$ cat src/rtl/bcd_counter_n.sv
// Synchronous multi-digit BCD up/down counter with load, wrap/saturate mode,
// terminal-count flag and registered carry pulse. Optional clr port: BCD_COUNTER_SYNC_CLR_EN.
module bcd_counter_n #(
   parameter int unsigned DIGITS = 4,
   parameter int unsigned WRAP   = 1
) (
   input  logic                  clock,
   input  logic                  reset,
`ifdef BCD_COUNTER_SYNC_CLR_EN
   input  logic                  clr,
`endif
   input  logic                  en,
   input  logic                  up,
   input  logic                  load,
   input  logic [4*DIGITS-1:0]   load_val,
   output logic [4*DIGITS-1:0]   q,
   output logic                  tc,
   output logic                  carry
);

   localparam int unsigned W = 4 * DIGITS;

   logic [W-1:0] r_q;
   logic         r_carry;
   logic [W-1:0] w_load_q;
   logic [W-1:0] w_step_q;
   logic [W-1:0] w_q_nxt;
   logic         w_carry_nxt;
   logic         w_all9;
   logic         w_all0;
   logic         w_tc;
   logic         w_clr;

`ifdef BCD_COUNTER_SYNC_CLR_EN
   assign w_clr = clr;
`else
   assign w_clr = 1'b0;
`endif

   // Sanitised load value, single-step value and terminal detection, all digits in parallel
   always_comb begin
      logic [3:0] v_d;
      logic [3:0] v_l;
      logic       v_ripple;
      w_load_q = '0;
      w_step_q = '0;
      w_all9   = 1'b1;
      w_all0   = 1'b1;
      v_ripple = 1'b1;
      for (int i = 0; i < int'(DIGITS); i++) begin
         v_d = r_q[4*i +: 4];
         v_l = load_val[4*i +: 4];
         w_load_q[4*i +: 4] = (v_l > 4'd9) ? 4'd0 : v_l;
         if (!v_ripple)
            w_step_q[4*i +: 4] = v_d;
         else if (up)
            w_step_q[4*i +: 4] = (v_d == 4'd9) ? 4'd0 : 4'(v_d + 4'd1);
         else
            w_step_q[4*i +: 4] = (v_d == 4'd0) ? 4'd9 : 4'(v_d - 4'd1);
         v_ripple = v_ripple && (up ? (v_d == 4'd9) : (v_d == 4'd0));
         w_all9   = w_all9 && (v_d == 4'd9);
         w_all0   = w_all0 && (v_d == 4'd0);
      end
   end

   assign w_tc = up ? w_all9 : w_all0;

   // Edge priority: clr, load, en, hold; carry is a one-cycle pulse
   always_comb begin
      w_q_nxt     = r_q;
      w_carry_nxt = 1'b0;
      if (w_clr) begin
         w_q_nxt = '0;
      end else if (load) begin
         w_q_nxt = w_load_q;
      end else if (en) begin
         if (!w_tc) begin
            w_q_nxt = w_step_q;
         end else if (WRAP != 0) begin
            w_q_nxt     = w_step_q;
            w_carry_nxt = 1'b1;
         end
      end
   end

   always_ff @(posedge clock or negedge reset) begin
      if (!reset) begin
         r_q     <= '0;
         r_carry <= 1'b0;
      end else begin
         r_q     <= w_q_nxt;
         r_carry <= w_carry_nxt;
      end
   end

   assign q     = r_q;
   assign carry = r_carry;
   assign tc    = w_tc;

endmodule

$ cat config.mk
export PLATFORM = asap7
export DESIGN_NAME = bcd_counter_n
export DESIGN_NICKNAME = d
export VERILOG_FILES = /design/src/rtl/bcd_counter_n.sv
export SDC_FILE = /design/constraint.sdc
export NUM_CORES = 1
export LEC_CHECK = 0
export ABC_AREA = 1
export BUFFER_PORTS_ARGS = -buffer_cell BUFx2_ASAP7_75t_R
export CORE_MARGIN = 1.5
export CORE_UTILIZATION = 63
export CORNER = BC
export CTS_BUF_LIST = BUFx4_ASAP7_75t_R
export DETAILED_ROUTE_END_ITERATION = 10
export GPL_TIMING_DRIVEN = 0
export HOLD_SLACK_MARGIN = 3.0
export MAX_ROUTING_LAYER = M5
export PLACE_DENSITY_LB_ADDON = 0.1
export SYNTH_ARGS = -nofsm -noshare
export SYNTH_HDL_FRONTEND = slang
export SYNTH_SLANG_ARGS = --single-unit
$ cat constraint.sdc
# times in ps, capacitances in fF
create_clock -name clock -period 275 [get_ports clock]
set_input_delay 13.75 -clock clock [delete_from_list [all_inputs] [get_ports clock]]
set_output_delay 13.75 -clock clock [all_outputs]
set_load 0.5 [all_outputs]
$ cat asap7_excerpts/config.mk
# Excerpt of asap7/config.mk
# A value set with ?= is a default, which the design's own settings replace.
export DONT_USE_CELLS          = *x1p*_ASAP7* *xp*_ASAP7*
export DONT_USE_CELLS          += SDF* ICG*
export IO_PLACER_H             ?= M4
export IO_PLACER_V             ?= M5
export PLACE_DENSITY ?= 0.60
export MIN_ROUTING_LAYER       ?= M2
export MIN_CLK_ROUTING_LAYER   ?= M4
export MAX_ROUTING_LAYER       ?= M7
$ cat asap7_excerpts/tech.lef
# Excerpt of asap7/lef/asap7_tech_1x_201209.lef
LAYER M2
  TYPE ROUTING ;
  DIRECTION HORIZONTAL ;
  WIDTH 0.018 ;
  PITCH 0.045 0.036 ;
END M2
LAYER M3
  TYPE ROUTING ;
  DIRECTION VERTICAL ;
  PITCH 0.036 ;
  WIDTH 0.018 ;
END M3
LAYER M4
  TYPE ROUTING ;
  DIRECTION HORIZONTAL ;
  PITCH 0.048 ;
  WIDTH 0.024 ;
END M4
LAYER M5
  TYPE ROUTING ;
  DIRECTION VERTICAL ;
  PITCH 0.048 ;
  WIDTH 0.024 ;
END M5
LAYER M6
  TYPE ROUTING ;
  DIRECTION HORIZONTAL ;
  PITCH 0.064 ;
  WIDTH 0.032 ;
END M6
LAYER M7
  TYPE ROUTING ;
  DIRECTION VERTICAL ;
  PITCH 0.064 ;
  WIDTH 0.032 ;
  TYPE ROUTING ;
  DIRECTION VERTICAL ;
END M7
# Excerpt of asap7/lef/asap7sc7p5t_28_R_1x_220121a.lef
SITE asap7sc7p5t
  CLASS CORE ;
  SIZE 0.054 BY 0.270 ;
END asap7sc7p5t
$ cat asap7_excerpts/setRC.tcl
# Excerpt of asap7/setRC.tcl
# kohm/um and fF/um, for estimates until the routed wires are extracted.
set_layer_rc -layer M2 -resistance 4.62311E-02 -capacitance 1.84542E-01
set_layer_rc -layer M3 -resistance 3.63251E-02 -capacitance 1.53955E-01
set_layer_rc -layer M4 -resistance 2.03083E-02 -capacitance 1.89434E-01
set_layer_rc -layer M5 -resistance 1.93005E-02 -capacitance 1.71593E-01
set_layer_rc -layer M6 -resistance 1.18619E-02 -capacitance 1.76146E-01
set_layer_rc -layer M7 -resistance 1.25311E-02 -capacitance 1.47030E-01
set_wire_rc -signal -resistance 3.23151E-02 -capacitance 1.73323E-01
set_wire_rc -clock -resistance 5.13971E-02 -capacitance 1.44549E-01
$ cat asap7_excerpts/cells.lib
/* Excerpt of the cell library that the flow read, with its values unchanged. It holds, for a
   selection of cell families, the type with the most instances after synthesis (run 1). Some cells
   of the worst setup path after layout (run 1) are included. Delay tables are given for some arcs
   of that path. Further tables are examples, with their first few index points only. All files have
   the units and conditions of the first. Other cells, attributes and tables are omitted. */
/* asap7/lib/NLDM/asap7sc7p5t_INVBUF_RVT_FF_nldm_220122.lib.gz */
library (asap7sc7p5t_INVBUF_RVT_FF_nldm_211120) {
  delay_model : table_lookup;
  capacitive_load_unit (1,ff);
  leakage_power_unit : "1pW";
  time_unit : "1ps";
  voltage_unit : "1V";
  nom_temperature : 0;
  nom_voltage : 0.77;
  operating_conditions (PVT_0P77V_0C) {
    process : 1;
    temperature : 0;
    voltage : 0.77;
  }
  cell (INVx1_ASAP7_75t_R) {
    area : 0.04374;
    leakage_power () {
      value : 32.6162;
    }
    pin (Y) {
      direction : output;
      function : "!A";
    }
    pin (A) {
      direction : input;
      capacitance : 0.683716;
      rise_capacitance : 0.683678;
      fall_capacitance : 0.683716;
    }
  }
}
/* asap7/lib/NLDM/asap7sc7p5t_OA_RVT_FF_nldm_211120.lib.gz */
library (asap7sc7p5t_OA_RVT_FF_nldm_211120) {
  power_lut_template (power_template_7x7_x1) {
    variable_1 : input_transition_time;
    variable_2 : total_output_net_capacitance;
  }
  cell (OAI21x1_ASAP7_75t_R) {
    area : 0.11664;
    leakage_power () {
      value : 91.5746;
    }
    pin (Y) {
      direction : output;
      function : "(!A1 * !A2) + (!B)";
      internal_power () {
        related_pin : "B";
        when : "(!A1 * A2)";
        rise_power (power_template_7x7_x1) {
          index_1 ("5, 10");
          index_2 ("0.72, 1.44, 2.88");
          values ( \
            "0.448331, 0.457, 0.469057", \
            "0.437945, 0.443176, 0.454229" \
          );
        }
      }
    }
    pin (A1) {
      direction : input;
      capacitance : 1.23921;
      rise_capacitance : 1.23921;
      fall_capacitance : 1.22492;
    }
    pin (A2) {
      direction : input;
      capacitance : 1.07892;
      rise_capacitance : 1.07761;
      fall_capacitance : 1.07892;
    }
    pin (B) {
      direction : input;
      capacitance : 1.37889;
      rise_capacitance : 1.37827;
      fall_capacitance : 1.37889;
    }
  }
}
/* asap7/lib/NLDM/asap7sc7p5t_SIMPLE_RVT_FF_nldm_211120.lib.gz */
library (asap7sc7p5t_SIMPLE_RVT_FF_nldm_250407) {
  lu_table_template (delay_template_7x7) {
    variable_1 : input_net_transition;
    variable_2 : total_output_net_capacitance;
  }
  power_lut_template (power_template_7x7) {
    variable_1 : input_transition_time;
    variable_2 : total_output_net_capacitance;
  }
  cell (NAND2x1_ASAP7_75t_R) {
    area : 0.08748;
    cell_leakage_power : 73.0228;
    leakage_power () {
      value : 73.0228;
    }
    pin (Y) {
      direction : output;
      function : "(!A) + (!B)";
      timing () {
        related_pin : "B";
        timing_sense : negative_unate;
        timing_type : combinational;
        cell_fall (delay_template_7x7) {
          index_1 ("5, 10, 20, 40, 80, 160, 320");
          index_2 ("0.72, 1.44, 2.88, 5.76, 11.52, 23.04, 46.08");
          values ( \
            "5.07962, 6.60964, 9.56679, 15.401, 26.994, 50.1675, 96.4414", \
            "6.2146, 8.04685, 11.0664, 16.9149, 28.5445, 51.6913, 98.0291", \
            "7.52647, 9.95867, 13.8238, 19.9753, 31.6101, 54.7895, 101.113", \
            "9.01385, 12.2779, 17.3905, 25.3686, 37.7962, 60.9974, 107.375", \
            "10.4924, 14.7092, 21.5665, 32.2384, 48.427, 73.4517, 119.847", \
            "11.2839, 16.9624, 26.0131, 40.2937, 61.8858, 94.5008, 144.766", \
            "10.0819, 17.6799, 29.8127, 48.5209, 77.6413, 121.129, 186.739" \
          );
        }
      }
    }
    pin (A) {
      direction : input;
      capacitance : 1.07898;
      rise_capacitance : 1.07898;
      fall_capacitance : 1.04531;
    }
    pin (B) {
      direction : input;
      capacitance : 1.08055;
      rise_capacitance : 1.07894;
      fall_capacitance : 1.08055;
    }
  }
  cell (NOR2x1_ASAP7_75t_R) {
    area : 0.08748;
    cell_leakage_power : 45.8729;
    leakage_power () {
      value : 45.8729;
    }
    pin (Y) {
      direction : output;
      function : "(!A * !B)";
      internal_power () {
        related_pin : "B";
        rise_power (power_template_7x7) {
          index_1 ("5, 10");
          index_2 ("0.72, 1.44, 2.88");
          values ( \
            "0.582777, 0.596245, 0.607077", \
            "0.567803, 0.578972, 0.593691" \
          );
        }
      }
    }
    pin (A) {
      direction : input;
      capacitance : 1.08944;
      rise_capacitance : 1.05275;
      fall_capacitance : 1.08944;
    }
    pin (B) {
      direction : input;
      capacitance : 1.10419;
      rise_capacitance : 1.10419;
      fall_capacitance : 1.10223;
    }
  }
  cell (NOR3x1_ASAP7_75t_R) {
    area : 0.16038;
    pin (Y) {
      direction : output;
      function : "(!A * !B * !C)";
      timing () {
        related_pin : "C";
        timing_sense : negative_unate;
        timing_type : combinational;
        cell_rise (delay_template_7x7) {
          index_1 ("5, 10, 20, 40, 80, 160, 320");
          index_2 ("0.72, 1.44, 2.88, 5.76, 11.52, 23.04, 46.08");
          values ( \
            "8.70998, 10.6374, 14.4252, 21.9326, 36.8885, 66.7242, 126.379", \
            "9.84911, 11.7959, 15.6002, 23.1155, 38.0674, 67.9215, 127.594", \
            "11.361, 13.5106, 17.5203, 25.0658, 40.0496, 69.9097, 129.596", \
            "13.2772, 15.7221, 20.1755, 28.3482, 43.5199, 73.4265, 133.142", \
            "15.301, 18.3658, 23.6946, 32.9777, 49.6062, 80.0709, 139.835", \
            "16.6686, 20.8467, 27.8209, 39.2285, 58.4077, 91.7715, 152.996", \
            "16.542, 22.3689, 31.8469, 46.7789, 70.378, 109.522, 176.924" \
          );
        }
      }
    }
    pin (A) {
      direction : input;
      capacitance : 1.43523;
      rise_capacitance : 1.43523;
      fall_capacitance : 1.43052;
    }
    pin (B) {
      direction : input;
      capacitance : 1.39649;
      rise_capacitance : 1.34722;
      fall_capacitance : 1.39649;
    }
    pin (C) {
      direction : input;
      capacitance : 1.3572;
      rise_capacitance : 1.30257;
      fall_capacitance : 1.3572;
    }
  }
}
/* asap7/lib/NLDM/asap7sc7p5t_SEQ_RVT_FF_nldm_220123.lib */
library (asap7sc7p5t_SEQ_RVT_FF_nldm_220123) {
  lu_table_template (delay_template_7x7) {
    variable_1 : input_net_transition;
    variable_2 : total_output_net_capacitance;
  }
  cell (DFFASRHQNx1_ASAP7_75t_R) {
    area : 0.37908;
    pin (QN) {
      direction : output;
      function : "IQN";
      timing () {
        related_pin : "CLK";
        timing_sense : non_unate;
        timing_type : rising_edge;
        cell_rise (delay_template_7x7) {
          index_1 ("5, 10, 20, 40, 80, 160, 320");
          index_2 ("0.72, 1.44, 2.88, 5.76, 11.52, 23.04, 46.08");
          values ( \
            "36.9439, 40.4758, 46.3054, 55.9834, 72.4464, 103.23, 163.707", \
            "38.459, 42.001, 47.8334, 57.5094, 74.0094, 104.727, 165.441", \
            "41.1668, 44.7092, 50.5411, 60.2201, 76.7139, 107.432, 168.159", \
            "45.1073, 48.6359, 54.4694, 64.1477, 80.6348, 111.372, 172.001", \
            "50.24, 53.786, 59.6159, 69.2883, 85.7843, 116.456, 177.253", \
            "56.9003, 60.432, 66.263, 75.9417, 92.3965, 123.158, 183.723", \
            "64.9872, 68.507, 74.3301, 83.9773, 100.474, 131.281, 191.669" \
          );
        }
      }
    }
    pin (CLK) {
      direction : input;
      capacitance : 0.503152;
      rise_capacitance : 0.503152;
      fall_capacitance : 0.502958;
    }
    pin (D) {
      direction : input;
      capacitance : 0.623429;
      rise_capacitance : 0.623429;
      fall_capacitance : 0.620511;
    }
    pin (RESETN) {
      direction : input;
      capacitance : 0.802909;
      rise_capacitance : 0.802909;
      fall_capacitance : 0.800303;
    }
    pin (SETN) {
      direction : input;
      capacitance : 1.16446;
      rise_capacitance : 1.16211;
      fall_capacitance : 1.16446;
    }
    ff (IQN,IQNN) {
      clear : "!SETN";
      clocked_on : "CLK";
      next_state : "!D";
      preset : "!RESETN";
    }
  }
}
## Cells and area after synthesis (run 1), for the excerpt's cell types

Instances and area:

| cell | count | area (µm²) |
|---|---|---|
| NOR2x1 | 38 | 3.324 |
| NAND2x1 | 32 | 2.799 |
| OAI21x1 | 30 | 3.499 |
| INVx1 | 29 | 1.268 |
| DFFASRHQNx1 | 17 | 6.444 |
| NOR3x1 | 3 | 0.481 |
| types not in the excerpt (26) | 103 | 11.533 |
| all cells | 252 | 29.350 |

## Cell delays on the worst setup path of the routed design (run 1)

Loads are pin plus wire capacitance. Wire resistance can move a delay away from a plain table lookup.

- Kind: flip-flop to output port
- Launch clock arrival: 38.8 ps

Arc by arc:

| cell | arc | edge in and out | wire delay to the input (ps) | input slew (ps) | load (fF) | arc delay (ps) |
|---|---|---|---|---|---|---|
| DFFASRHQNx1 | CLK -> QN | rise -> rise | 0.0 | 17.5 | 4.60 | 55.5 |
| INVx1 | A -> Y | rise -> fall | 0.2 | 38.7 | 7.44 | 30.1 |
| NOR3x1 | C -> Y | fall -> rise | 1.5 | 45.3 | 2.35 | 18.9 |
| NAND2x1 | B -> Y | rise -> fall | 0.2 | 24.2 | 0.82 | 8.2 |
| OR4x1 | A -> Y | fall -> fall | 0.1 | 10.4 | 2.63 | 29.4 |
| NAND2x1 | B -> Y | fall -> rise | 0.4 | 20.4 | 0.67 | 9.9 |
| BUFx2 | A -> Y | rise -> rise | 0.0 | 11.2 | 0.66 | 13.4 |

- Arrival time: 206.7 ps
- Required time: 261.2 ps
- Path slack: 54.5 ps

==> flow_metrics.env, run 1 <==
export IMPL_status="completed"
export IMPL_worst_setup_path_end_kind="output port"
export IMPL_diodes=0
export IMPL_worst_setup_path_start_kind="flop"
export IMPL_critical_path_max_fanout=6
export IMPL_synth_cell_area_sq_um=29.4
export IMPL_cts_clk_slew_worst_paths_ps=18
export IMPL_totalWireLength_microns=604
export IMPL_setup_tns_ps=0
export IMPL_cts_setup_buffers=0
export IMPL_overflow=0
export IMPL_holdWs_ps=2.84
export IMPL_grt_use_total=0.102
export IMPL_cts_root_buf="BUFx4"
export IMPL_die_x_microns=9.83
export IMPL_max_freq_mhz=4540
export IMPL_initial_utilization=0.666
export IMPL_synth_ff_type="DFFASRHQNx1"
export IMPL_worst_r2r_cell_count=8
export IMPL_antenna_left=0
export IMPL_core_sq_um=44.1
export IMPL_slowest_delay_ps=56
export IMPL_vias_per_cell=6.30
export IMPL_cts_made_buffers=3
export IMPL_drv_cap=0
export IMPL_slew_viol_final=0
export IMPL_maxSlewHeadroom=0.811
export IMPL_crit_family="simple AND/OR/NAND/NOR gates"
export IMPL_cp_common_cell="NAND2x1"
export IMPL_worst_slew_pin_slew_ps=60.5
export IMPL_ctsHtreeMaxLevel=1
export IMPL_clockBufferDepth=2
export IMPL_num_vias=2357
export IMPL_grt_first_pass_wirelength_microns=1010
export IMPL_io_pins=39
export IMPL_peakVddDrop_mv=2.81
export IMPL_tritoncts="done"
export IMPL_hp_class="input port to async pin"
export IMPL_area_growth_pct=21.8
export IMPL_grt_max_degree=18
export IMPL_cpMaxStageDelayCell="DFFASRHQNx1"
export IMPL_synth_distinct_cells=32
export IMPL_criticalPathCategory="flop to output port"
export IMPL_post_route_cells_drive_above_1_share=0.322
export IMPL_wl_per_cell_microns=1.61
export IMPL_ys_seq_elements=17
export IMPL_dp_hpwl_microns=474
export IMPL_syn_inst=252
export IMPL_worstReg2RegStart="q[4]"
export IMPL_multi_input_area_sq_um=19.6
export IMPL_dr_pass1_iters=3
export IMPL_nNetsFinal=348
export IMPL_reg2reg_to="q[14]"
export IMPL_clock_skew_ps=2.16
export IMPL_final_cell_mix="BUFx2 (61), NOR2x1 (38), NAND2x1 (32)"
export IMPL_drc=0
export IMPL_rows=24
export IMPL_critPathRequiredTime_ps=261
export IMPL_port_buffers=37
export IMPL_ys_seq_area_frac=0.220
export IMPL_fillers=236
export IMPL_cp_arrival_ps=207
export IMPL_worstPathBufferInverterCount=2
export IMPL_clk_latency_ps=39
export IMPL_rsz0062_at_grt="no"
export IMPL_first_global_vias=2297
export IMPL_die_height_microns=9.83
export IMPL_setup_viol=0
export IMPL_power_density_nw_per_um2=12700
export IMPL_min_period_ps=220
export IMPL_hold_viol=0
export IMPL_ys_async_sr_fraction=1.00
export IMPL_drtIter0Drc=25
export IMPL_clock_sinks=17
export IMPL_avgSynthCellArea_sq_um=0.116
export IMPL_dieArea_sq_um=96.5
export IMPL_place_gp_congestion=0.597
export IMPL_leakagePower_nw=18.4
export IMPL_period_share=0.802
export IMPL_regArea_sq_um=6.44
export IMPL_final_common_cell="BUFx2"
export IMPL_ys_warn_count=1
export IMPL_crit_chain="INVx1, NOR3x1, NAND2x1, OR4x1, NAND2x1, BUFx2"
export IMPL_r2r_setup_slack_ps=74
-- flip-flops by register name (all words and copies together), names as in the netlist --
register	count
q	16
carry	1
-- synth_stat cells, types with 2 or more instances --
| library cell | instances | area [sq um] |
|---|---|---|
| NOR2x1 | 38 | 3.32 |
| NAND2x1 | 32 | 2.80 |
| OAI21x1 | 30 | 3.50 |
| INVx1 | 29 | 1.27 |
| DFFASRHQNx1 | 17 | 6.44 |
| AOI21x1 | 16 | 1.87 |
| AO21x1 | 13 | 1.14 |
| AND3x1 | 7 | 0.612 |
| BUFx2 | 7 | 0.510 |
| INVx2 | 6 | 0.350 |
| NAND2x2 | 6 | 0.875 |
| OA21x2 | 6 | 0.612 |
| XOR2x2 | 6 | 0.962 |
| NAND3x1 | 5 | 0.802 |
| AOI211x1 | 4 | 0.700 |
| AND2x2 | 3 | 0.262 |
| BUFx6f | 3 | 0.437 |
| NOR2x2 | 3 | 0.437 |
| NOR3x1 | 3 | 0.481 |
| OR4x1 | 3 | 0.306 |
| INVx3 | 2 | 0.146 |
| INVx5 | 2 | 0.204 |
| OR3x1 | 2 | 0.175 |
-- cell families after synthesis --
logic type                share of synthesized area
AOI/OAI and AO/OA                             0.285
xor gates and xnor gates                     0.0328
buffers and inverters                         0.111
DFF                                           0.220
other                                       0.00149
and+or+nand+nor                               0.350
-- layer usage --
metal | wire [microns] | part of all wire | GRT usage | up-vias
M1 | - | - | - | 942
M2 | 217 | 0.36 | 0.172 | 1256
M3 | 309 | 0.51 | 0.164 | 133
M4 | 53 | 0.088 | 0.0153 | 26
M5 | 24 | 0.040 | 0.0257 | 0
M6 | 0 | 0 | - | 0
M7 | 0 | 0 | - | -
-- worst max-delay path by stage --
stage | end | slack [ps] | depth (start not counted) | startpoint
floorplan | q[14] | 88 | 9 | q[3]
global placement | q[14] | 76 | 9 | q[3]
detailed placement | q[14] | 76 | 9 | q[3]
CTS | tc | 56 | 6 | q[15]
global route | tc | 49 | 6 | q[8]
finish | tc | 55 | 6 | q[15]
-- worst register-to-register path, stage delays in order, from the launching register on --
cell	delay (ps)
DFFASRHQNx1	60
NAND2x1	34
OAI21x1	15
INVx2	10
NOR2x2	11
AOI21x1	16
BUFx6f	21
OAI21x1	13
NAND2x2	11
-- metrics by stage --
| step | instance area, sq um | utilization | total power, W | cells | worst slack, ps |
|---|---|---|---|---|---|
| 3_3_place_gp | 34.1 | 0.774 | 0.000385 | 353 | 76.4 |
| 4_1_cts | 35.8 | 0.811 | 0.000454 | 374 | 55.8 |
| 6_report | 35.8 | 0.811 | 0.000454 | 374 | 54.5 |
| 5_1_grt | 35.8 | 0.811 | 0.000471 | 374 | 49.1 |
| 2_1_floorplan | 30.0 | - | 0.000341 | 268 | 88.1 |
| 3_5_place_dp | 34.1 | 0.774 | 0.000388 | 353 | 75.7 |
-- layout make-up --
cell class              count  share of cell area
plain buffers              12              0.0363
clock buffers               3             0.00856
clock inverters             1             0.00163
inverters                  39              0.0551
multi-input cells         183               0.548
flip-flops and latches     17               0.180
well taps                  48              0.0392
tie cells                  17              0.0208
repair buffers             54               0.110
-- power by group --
group	leakage [nW]	internal [W]	switching, W
Clock	0.261	0.0000274	0.0000339
Combinational	16.3	0.000114	0.000164
Sequential	1.91	0.0000939	0.0000208
-- what timing repair did --
action                                 4_1_cts  5_1_grt
endpoints found under the hold margin       28        0
setup endpoints to repair                    0        0
gates resized for setup                      0        0
hold buffers                                17        0
Note: power is estimated with default switching activity, not from simulation.
==> run 2, diff against run 1 <==
CORE_UTILIZATION = 53   (was 63)
clock period = 200 ps   (was 275 ps; I/O delays follow)
==> run 2 against run 1 <==
The run now ends with setup timing unresolved. Critical path type unchanged. Critical endpoint unchanged. Hold slack better by 0.74 ps. Clock power is 50% higher. Power is 54% higher. Sequential cell count stayed put.
==> flow_metrics.env, run 2 (synthesized netlist as in run 1, its figures left out) <==
export IMPL_status="complete, but fails checks"
export IMPL_violations="setup timing"
export IMPL_overflow=0
export IMPL_worst_r2r_cell_count=8
export IMPL_num_vias=2500
export IMPL_cts_made_buffers=3
export IMPL_setup_viol=1
export IMPL_place_gp_congestion=0.593
export IMPL_final_util=0.731
export IMPL_final_cell_mix="BUFx2 (67), NOR2x1 (37), NAND2x1 (31)"
export IMPL_tritoncts="done"
export IMPL_worstReg2RegStart="q[1]"
export IMPL_hold_viol=0
export IMPL_clk_latency_ps=38
export IMPL_maxSlewHeadroom=0.806
export IMPL_cts_root_buf="BUFx4"
export IMPL_first_global_vias=2351
export IMPL_worst_slew_pin_slew_ps=62.2
export IMPL_grt_use_total=0.0924
export IMPL_grt_first_pass_wirelength_microns=1030
export IMPL_dp_hpwl_microns=475
export IMPL_cp_arrival_ps=191
export IMPL_critical_path_max_fanout=6
export IMPL_criticalPathCategory="flop to output port"
export IMPL_clockBufferDepth=2
export IMPL_totalWireLength_microns=644
export IMPL_port_buffers=37
export IMPL_min_path_cells=4
export IMPL_drv_cap=0
export IMPL_drc=0
export IMPL_finalWorstSetupSlack_ps=-0.821
export IMPL_initial_utilization=0.544
export IMPL_die_x_microns=10.4
export IMPL_antenna_left=0
export IMPL_wl_m2_microns=241
export IMPL_die_height_microns=10.4
export IMPL_leakagePower_nw=21.6
export IMPL_io_pins=39
export IMPL_core_sq_um=53.9
export IMPL_grt_max_degree=18
export IMPL_drtIter0Drc=36
export IMPL_peakVddDrop_mv=4.67
export IMPL_wl_m4_microns=37
export IMPL_dieArea_sq_um=109
export IMPL_area_growth_pct=34.4
export IMPL_worst_setup_path_start_kind="flop"
export IMPL_worst_setup_path_end_kind="output port"
export IMPL_rsz0062_at_grt="yes"
export IMPL_rows=27
export IMPL_final_common_cell="BUFx2"
export IMPL_largest_register_ffs=16
export IMPL_dr_pass1_iters=3
export IMPL_diodes=0
export IMPL_critPathRequiredTime_ps=190
export IMPL_place_ws_ps=0.846
export IMPL_clock_skew_ps=1.71
export IMPL_wl_m3_microns=339
export IMPL_period_share=1.00
export IMPL_nNetsFinal=385
export IMPL_fillers=338
export IMPL_holdWs_ps=3.57
export IMPL_vias_per_cell=6.00
export IMPL_min_period_ps=201
export IMPL_hp_class="input port to flop"
export IMPL_cts_clk_slew_worst_paths_ps=16
export IMPL_hold_path_startpoint="load_val[6]"
export IMPL_reg2reg_to="q[8]"
export IMPL_post_route_cells_drive_above_1_share=0.402
export IMPL_ctsHtreeMaxLevel=1
export IMPL_min_to="q[6]"
export IMPL_wl_per_cell_microns=1.54
export IMPL_max_freq_mhz=4980
export IMPL_r2r_setup_slack_ps=4
export IMPL_power_density_nw_per_um2=17700
export IMPL_slew_viol_final=0
export IMPL_clock_sinks=17
[run 2: per-stage QoR]
stage	setup TNS [ps]	power (W)	cell area, sq um	instances
3_5_place_dp	0	0.000532	34.3	359
6_report	-0.821	0.000697	39.4	417
5_1_grt	-8.26	0.000723	39.4	417
2_1_floorplan	0	0.000468	30.0	268
4_1_cts	0	0.000665	37.7	398
3_3_place_gp	0	0.000530	34.3	359
[run 2: cell type report]
class	instances	area (sq um)	share of cell area
Timing Repair Buffer	91	7.16	0.182
Clock buffer	4	0.408	0.0104
Sequential cell	17	6.44	0.163
Inverter	39	2.00	0.0506
Multi-Input combinational cell	183	19.7	0.500
Tie cell	17	0.744	0.0189
Buffer	12	1.40	0.0355
Tap cell	54	1.57	0.0399
[run 2: power breakdown]
part           internal [W]  switching (W)  leakage, nW   total, W
Sequential         0.000129      0.0000211         1.91   0.000150
Combinational      0.000206       0.000248         19.4   0.000454
Clock             0.0000478      0.0000444        0.304  0.0000922
Total              0.000383       0.000314         21.6   0.000697
[run 2: routing by layer]
layer / vias up / share of wire / track usage
M2: 1346 / 0.37 / 0.153
M1: 1016 / - / -
M6: 0 / 0 / -
M3: 110 / 0.53 / 0.152
M5: 0 / 0.040 / 0.0242
M7: - / 0 / -
M4: 28 / 0.057 / 0.0139
[run 2: how the worst max path moves through the flow]
stage | from | to | slack (ps) | cells after the start
2_1_floorplan | q[3] | q[14] | 13 | 9
3_3_place_gp | q[3] | q[14] | 1 | 9
3_5_place_dp | q[3] | q[14] | 0.8 | 9
4_1_cts | q[14] | tc | 0.05 | 7
5_1_grt | q[15] | tc | -7 | 6
6_report | q[15] | tc | -0.8 | 6
[run 2: repair_timing]
| item | in CTS | in global routing |
|---|---|---|
| endpoints found under the hold margin | 32 | 0 |
| gates resized for setup | 6 | 3 |
| pin swaps | 2 | 8 |
| gates cloned | 0 | 1 |
| setup buffers | 9 | 18 |
| hold buffers | 26 | 0 |
| endpoints found under the setup margin | 3 | 4 |
[run 2: critical path: stages, from the launching register on]
cell	delay [ps]
DFFASRHQNx1	54
INVx2	17
NOR3x1	15
NAND2x1	9
OR4x1	31
NAND2x1	11
BUFx3	14
==> run 3, diff against run 2 <==
ABC_AREA = 0   (was 1)
CORE_UTILIZATION = 52   (was 53)
==> run 3 against run 2 <==
The run still ends with setup timing unresolved. Utilization down 3.9 points. Setup slack got worse by 13 ps. Clock-buffer cell count down 1. Combinational power fell by 37%. Critical path type unchanged. Largest cell class unchanged. Largest power group unchanged.
==> flow_metrics.env, run 3 <==
export IMPL_status="complete, but fails checks"
export IMPL_violations="setup timing"
export IMPL_peakVddDrop_mv=3.52
export IMPL_period_share=1.07
export IMPL_synth_top_cell_by_area="DFFASRHQNx1"
export IMPL_diodes=0
export IMPL_place_inst=318
export IMPL_worst_r2r_cell_count=7
export IMPL_setup_viol=1
export IMPL_antenna_left=0
export IMPL_reg2reg_to="q[12]"
export IMPL_dieArea_sq_um=99.0
export IMPL_die_height_microns=9.95
export IMPL_area_growth_pct=28.6
export IMPL_worst_setup_path_start_kind="flop"
export IMPL_dp_hpwl_microns=427
export IMPL_place_ws_ps=-15.1
export IMPL_first_global_vias=2206
export IMPL_io_pins=39
export IMPL_cts_root_buf="BUFx4"
export IMPL_rows=25
export IMPL_yosysTopAreaCellShare=0.257
export IMPL_worst_setup_path_end_kind="output port"
export IMPL_finalPower_w=0.000496
export IMPL_grt_use_total=0.0953
export IMPL_post_route_cells_drive_above_1_share=0.453
export IMPL_drtIter0Drc=104
export IMPL_fillers=288
export IMPL_grt_max_degree=18
export IMPL_clock_sinks=17
export IMPL_hold_viol=0
export IMPL_grt_first_pass_wirelength_microns=965
export IMPL_max_freq_mhz=4670
export IMPL_min_to="carry"
export IMPL_rsz0062_at_grt="yes"
export IMPL_worst_slew_pin_slew_ps=59.8
export IMPL_wl_per_cell_microns=1.72
export IMPL_critical_path_max_fanout=4
export IMPL_drv_cap=0
export IMPL_ys_warn_count=1
export IMPL_num_vias=2294
export IMPL_syn_inst=216
export IMPL_avgSynthCellArea_sq_um=0.116
export IMPL_min_path_cells=3
export IMPL_die_x_microns=9.95
export IMPL_synth_cell_area_sq_um=25.1
export IMPL_r2r_setup_slack_ps=5
export IMPL_synth_distinct_cells=33
export IMPL_power_density_nw_per_um2=15400
export IMPL_ys_seq_area_frac=0.257
export IMPL_finalWorstSetupSlack_ps=-14.3
export IMPL_port_buffers=36
export IMPL_slew_viol_final=0
export IMPL_final_cell_mix="BUFx2 (66), INVx1 (23), AO21x1 (20)"
export IMPL_worstReg2RegStart="q[4]"
export IMPL_synth_common_cells="INVx1 (25), AO21x1 (20), BUFx2 (19)"
export IMPL_tritoncts="done"
export IMPL_clockBufferDepth=2
export IMPL_instances_no_fill=346
export IMPL_core_sq_um=46.7
export IMPL_overflow=0
export IMPL_nNetsFinal=318
export IMPL_maxSlewHeadroom=0.813
export IMPL_final_common_cell="BUFx2"
export IMPL_ys_async_sr_fraction=1.00
export IMPL_critPathRequiredTime_ps=190
export IMPL_leakagePower_nw=17.7
export IMPL_cts_made_buffers=3
export IMPL_synthMostInstantiatedCell="INVx1"
export IMPL_clock_skew_ps=1.68
export IMPL_cp_arrival_ps=204
export IMPL_synth_area_leaders="DFFASRHQNx1 (26%), AO21x1 (7.0%), AND3x1 (6.3%), BUFx2 (5.5%), OA21x2 (4.9%)"
export IMPL_drc=0
export IMPL_ctsHtreeMaxLevel=1
export IMPL_cts_clk_slew_worst_paths_ps=16
export IMPL_hp_class="input port to flop"
export IMPL_hold_path_startpoint="en"
export IMPL_initial_utilization=0.538
export IMPL_clk_latency_ps=39
export IMPL_synth_ff_type="DFFASRHQNx1"
export IMPL_criticalPathCategory="flop to output port"
export IMPL_ys_seq_elements=17
export IMPL_largest_register_ffs=16
export IMPL_totalWireLength_microns=595
export IMPL_vias_per_cell=6.63
export IMPL_dr_pass1_iters=3
export IMPL_min_period_ps=214
export IMPL_place_gp_congestion=0.585
run 3: kinds of logic (layout without fill, tap and decap cells):
family          Yosys count  after routing  share of synthesized area
xor+xnor                  9              9                     0.0575
compound gates           66             66                      0.290
flops                    17             17                      0.257
buf+inv                  49            113                      0.118
other cells               1             17                    0.00174
simple gates             74             74                      0.276
run 3: layer usage:
metal,track usage,routed length (microns)
M2,0.162,222
M3,0.154,303
M4,0.0127,45
M5,0.0234,24
M6,-,0
M7,-,0
run 3: worst max path at each step:
stage | startpoint | end | slack, ps
3_3_place_gp | q[0] | q[13] | -15
4_1_cts | q[14] | tc | -19
2_1_floorplan | q[12] | carry | -0.6
6_report | q[15] | tc | -14
3_5_place_dp | q[0] | q[13] | -15
5_1_grt | q[15] | tc | -20
run 3: where the power goes:
| part | internal (W) | switching, W |
|---|---|---|
| clock | 0.0000377 | 0.0000450 |
| combinational | 0.000149 | 0.000139 |
| sequential | 0.000117 | 0.00000901 |
run 3: final cells by class:
type / count / area (sq um) / share of cell area
Tie cell: 17 / 0.744 / 0.0230
Sequential cell: 17 / 6.44 / 0.200
Timing Repair Buffer: 63 / 4.72 / 0.146
Multi-Input combinational cell: 149 / 15.6 / 0.485
Buffer: 18 / 1.57 / 0.0488
Inverter: 28 / 1.33 / 0.0411
Tap cell: 50 / 1.46 / 0.0452
Clock buffer: 3 / 0.306 / 0.00949
Clock inverter: 1 / 0.0583 / 0.00181
run 3: what timing repair did:
item | 4_1_cts | 5_1_grt
setup buffers | 6 | 2
endpoints found under the setup margin | 10 | 6
endpoints found under the hold margin | 29 | 1
gates cloned | 0 | 0
pin swaps | 3 | 4
resized for setup | 5 | 6
hold buffers | 18 | 1
run 3: worst max-delay path, cell delays in order (launching register included):
cell	delay (ps)
DFFASRHQNx1	50
AND4x1	28
AND5x1	27
AND5x1	26
OA211x2	21
BUFx3	12
run 3: per-stage QoR:
step	hold slack, ps	setup TNS [ps]	utilization	instance area [sq um]
after CTS	3.43	-18.9	0.688	32.1
final	3.57	-14.3	0.692	32.3
after floorplan	-6.90	-0.587	-	25.8
after global routing	3.42	-21.5	0.692	32.3
after detailed placement	17.8	-58.1	0.641	29.9
after global placement	17.6	-57.4	0.641	29.9
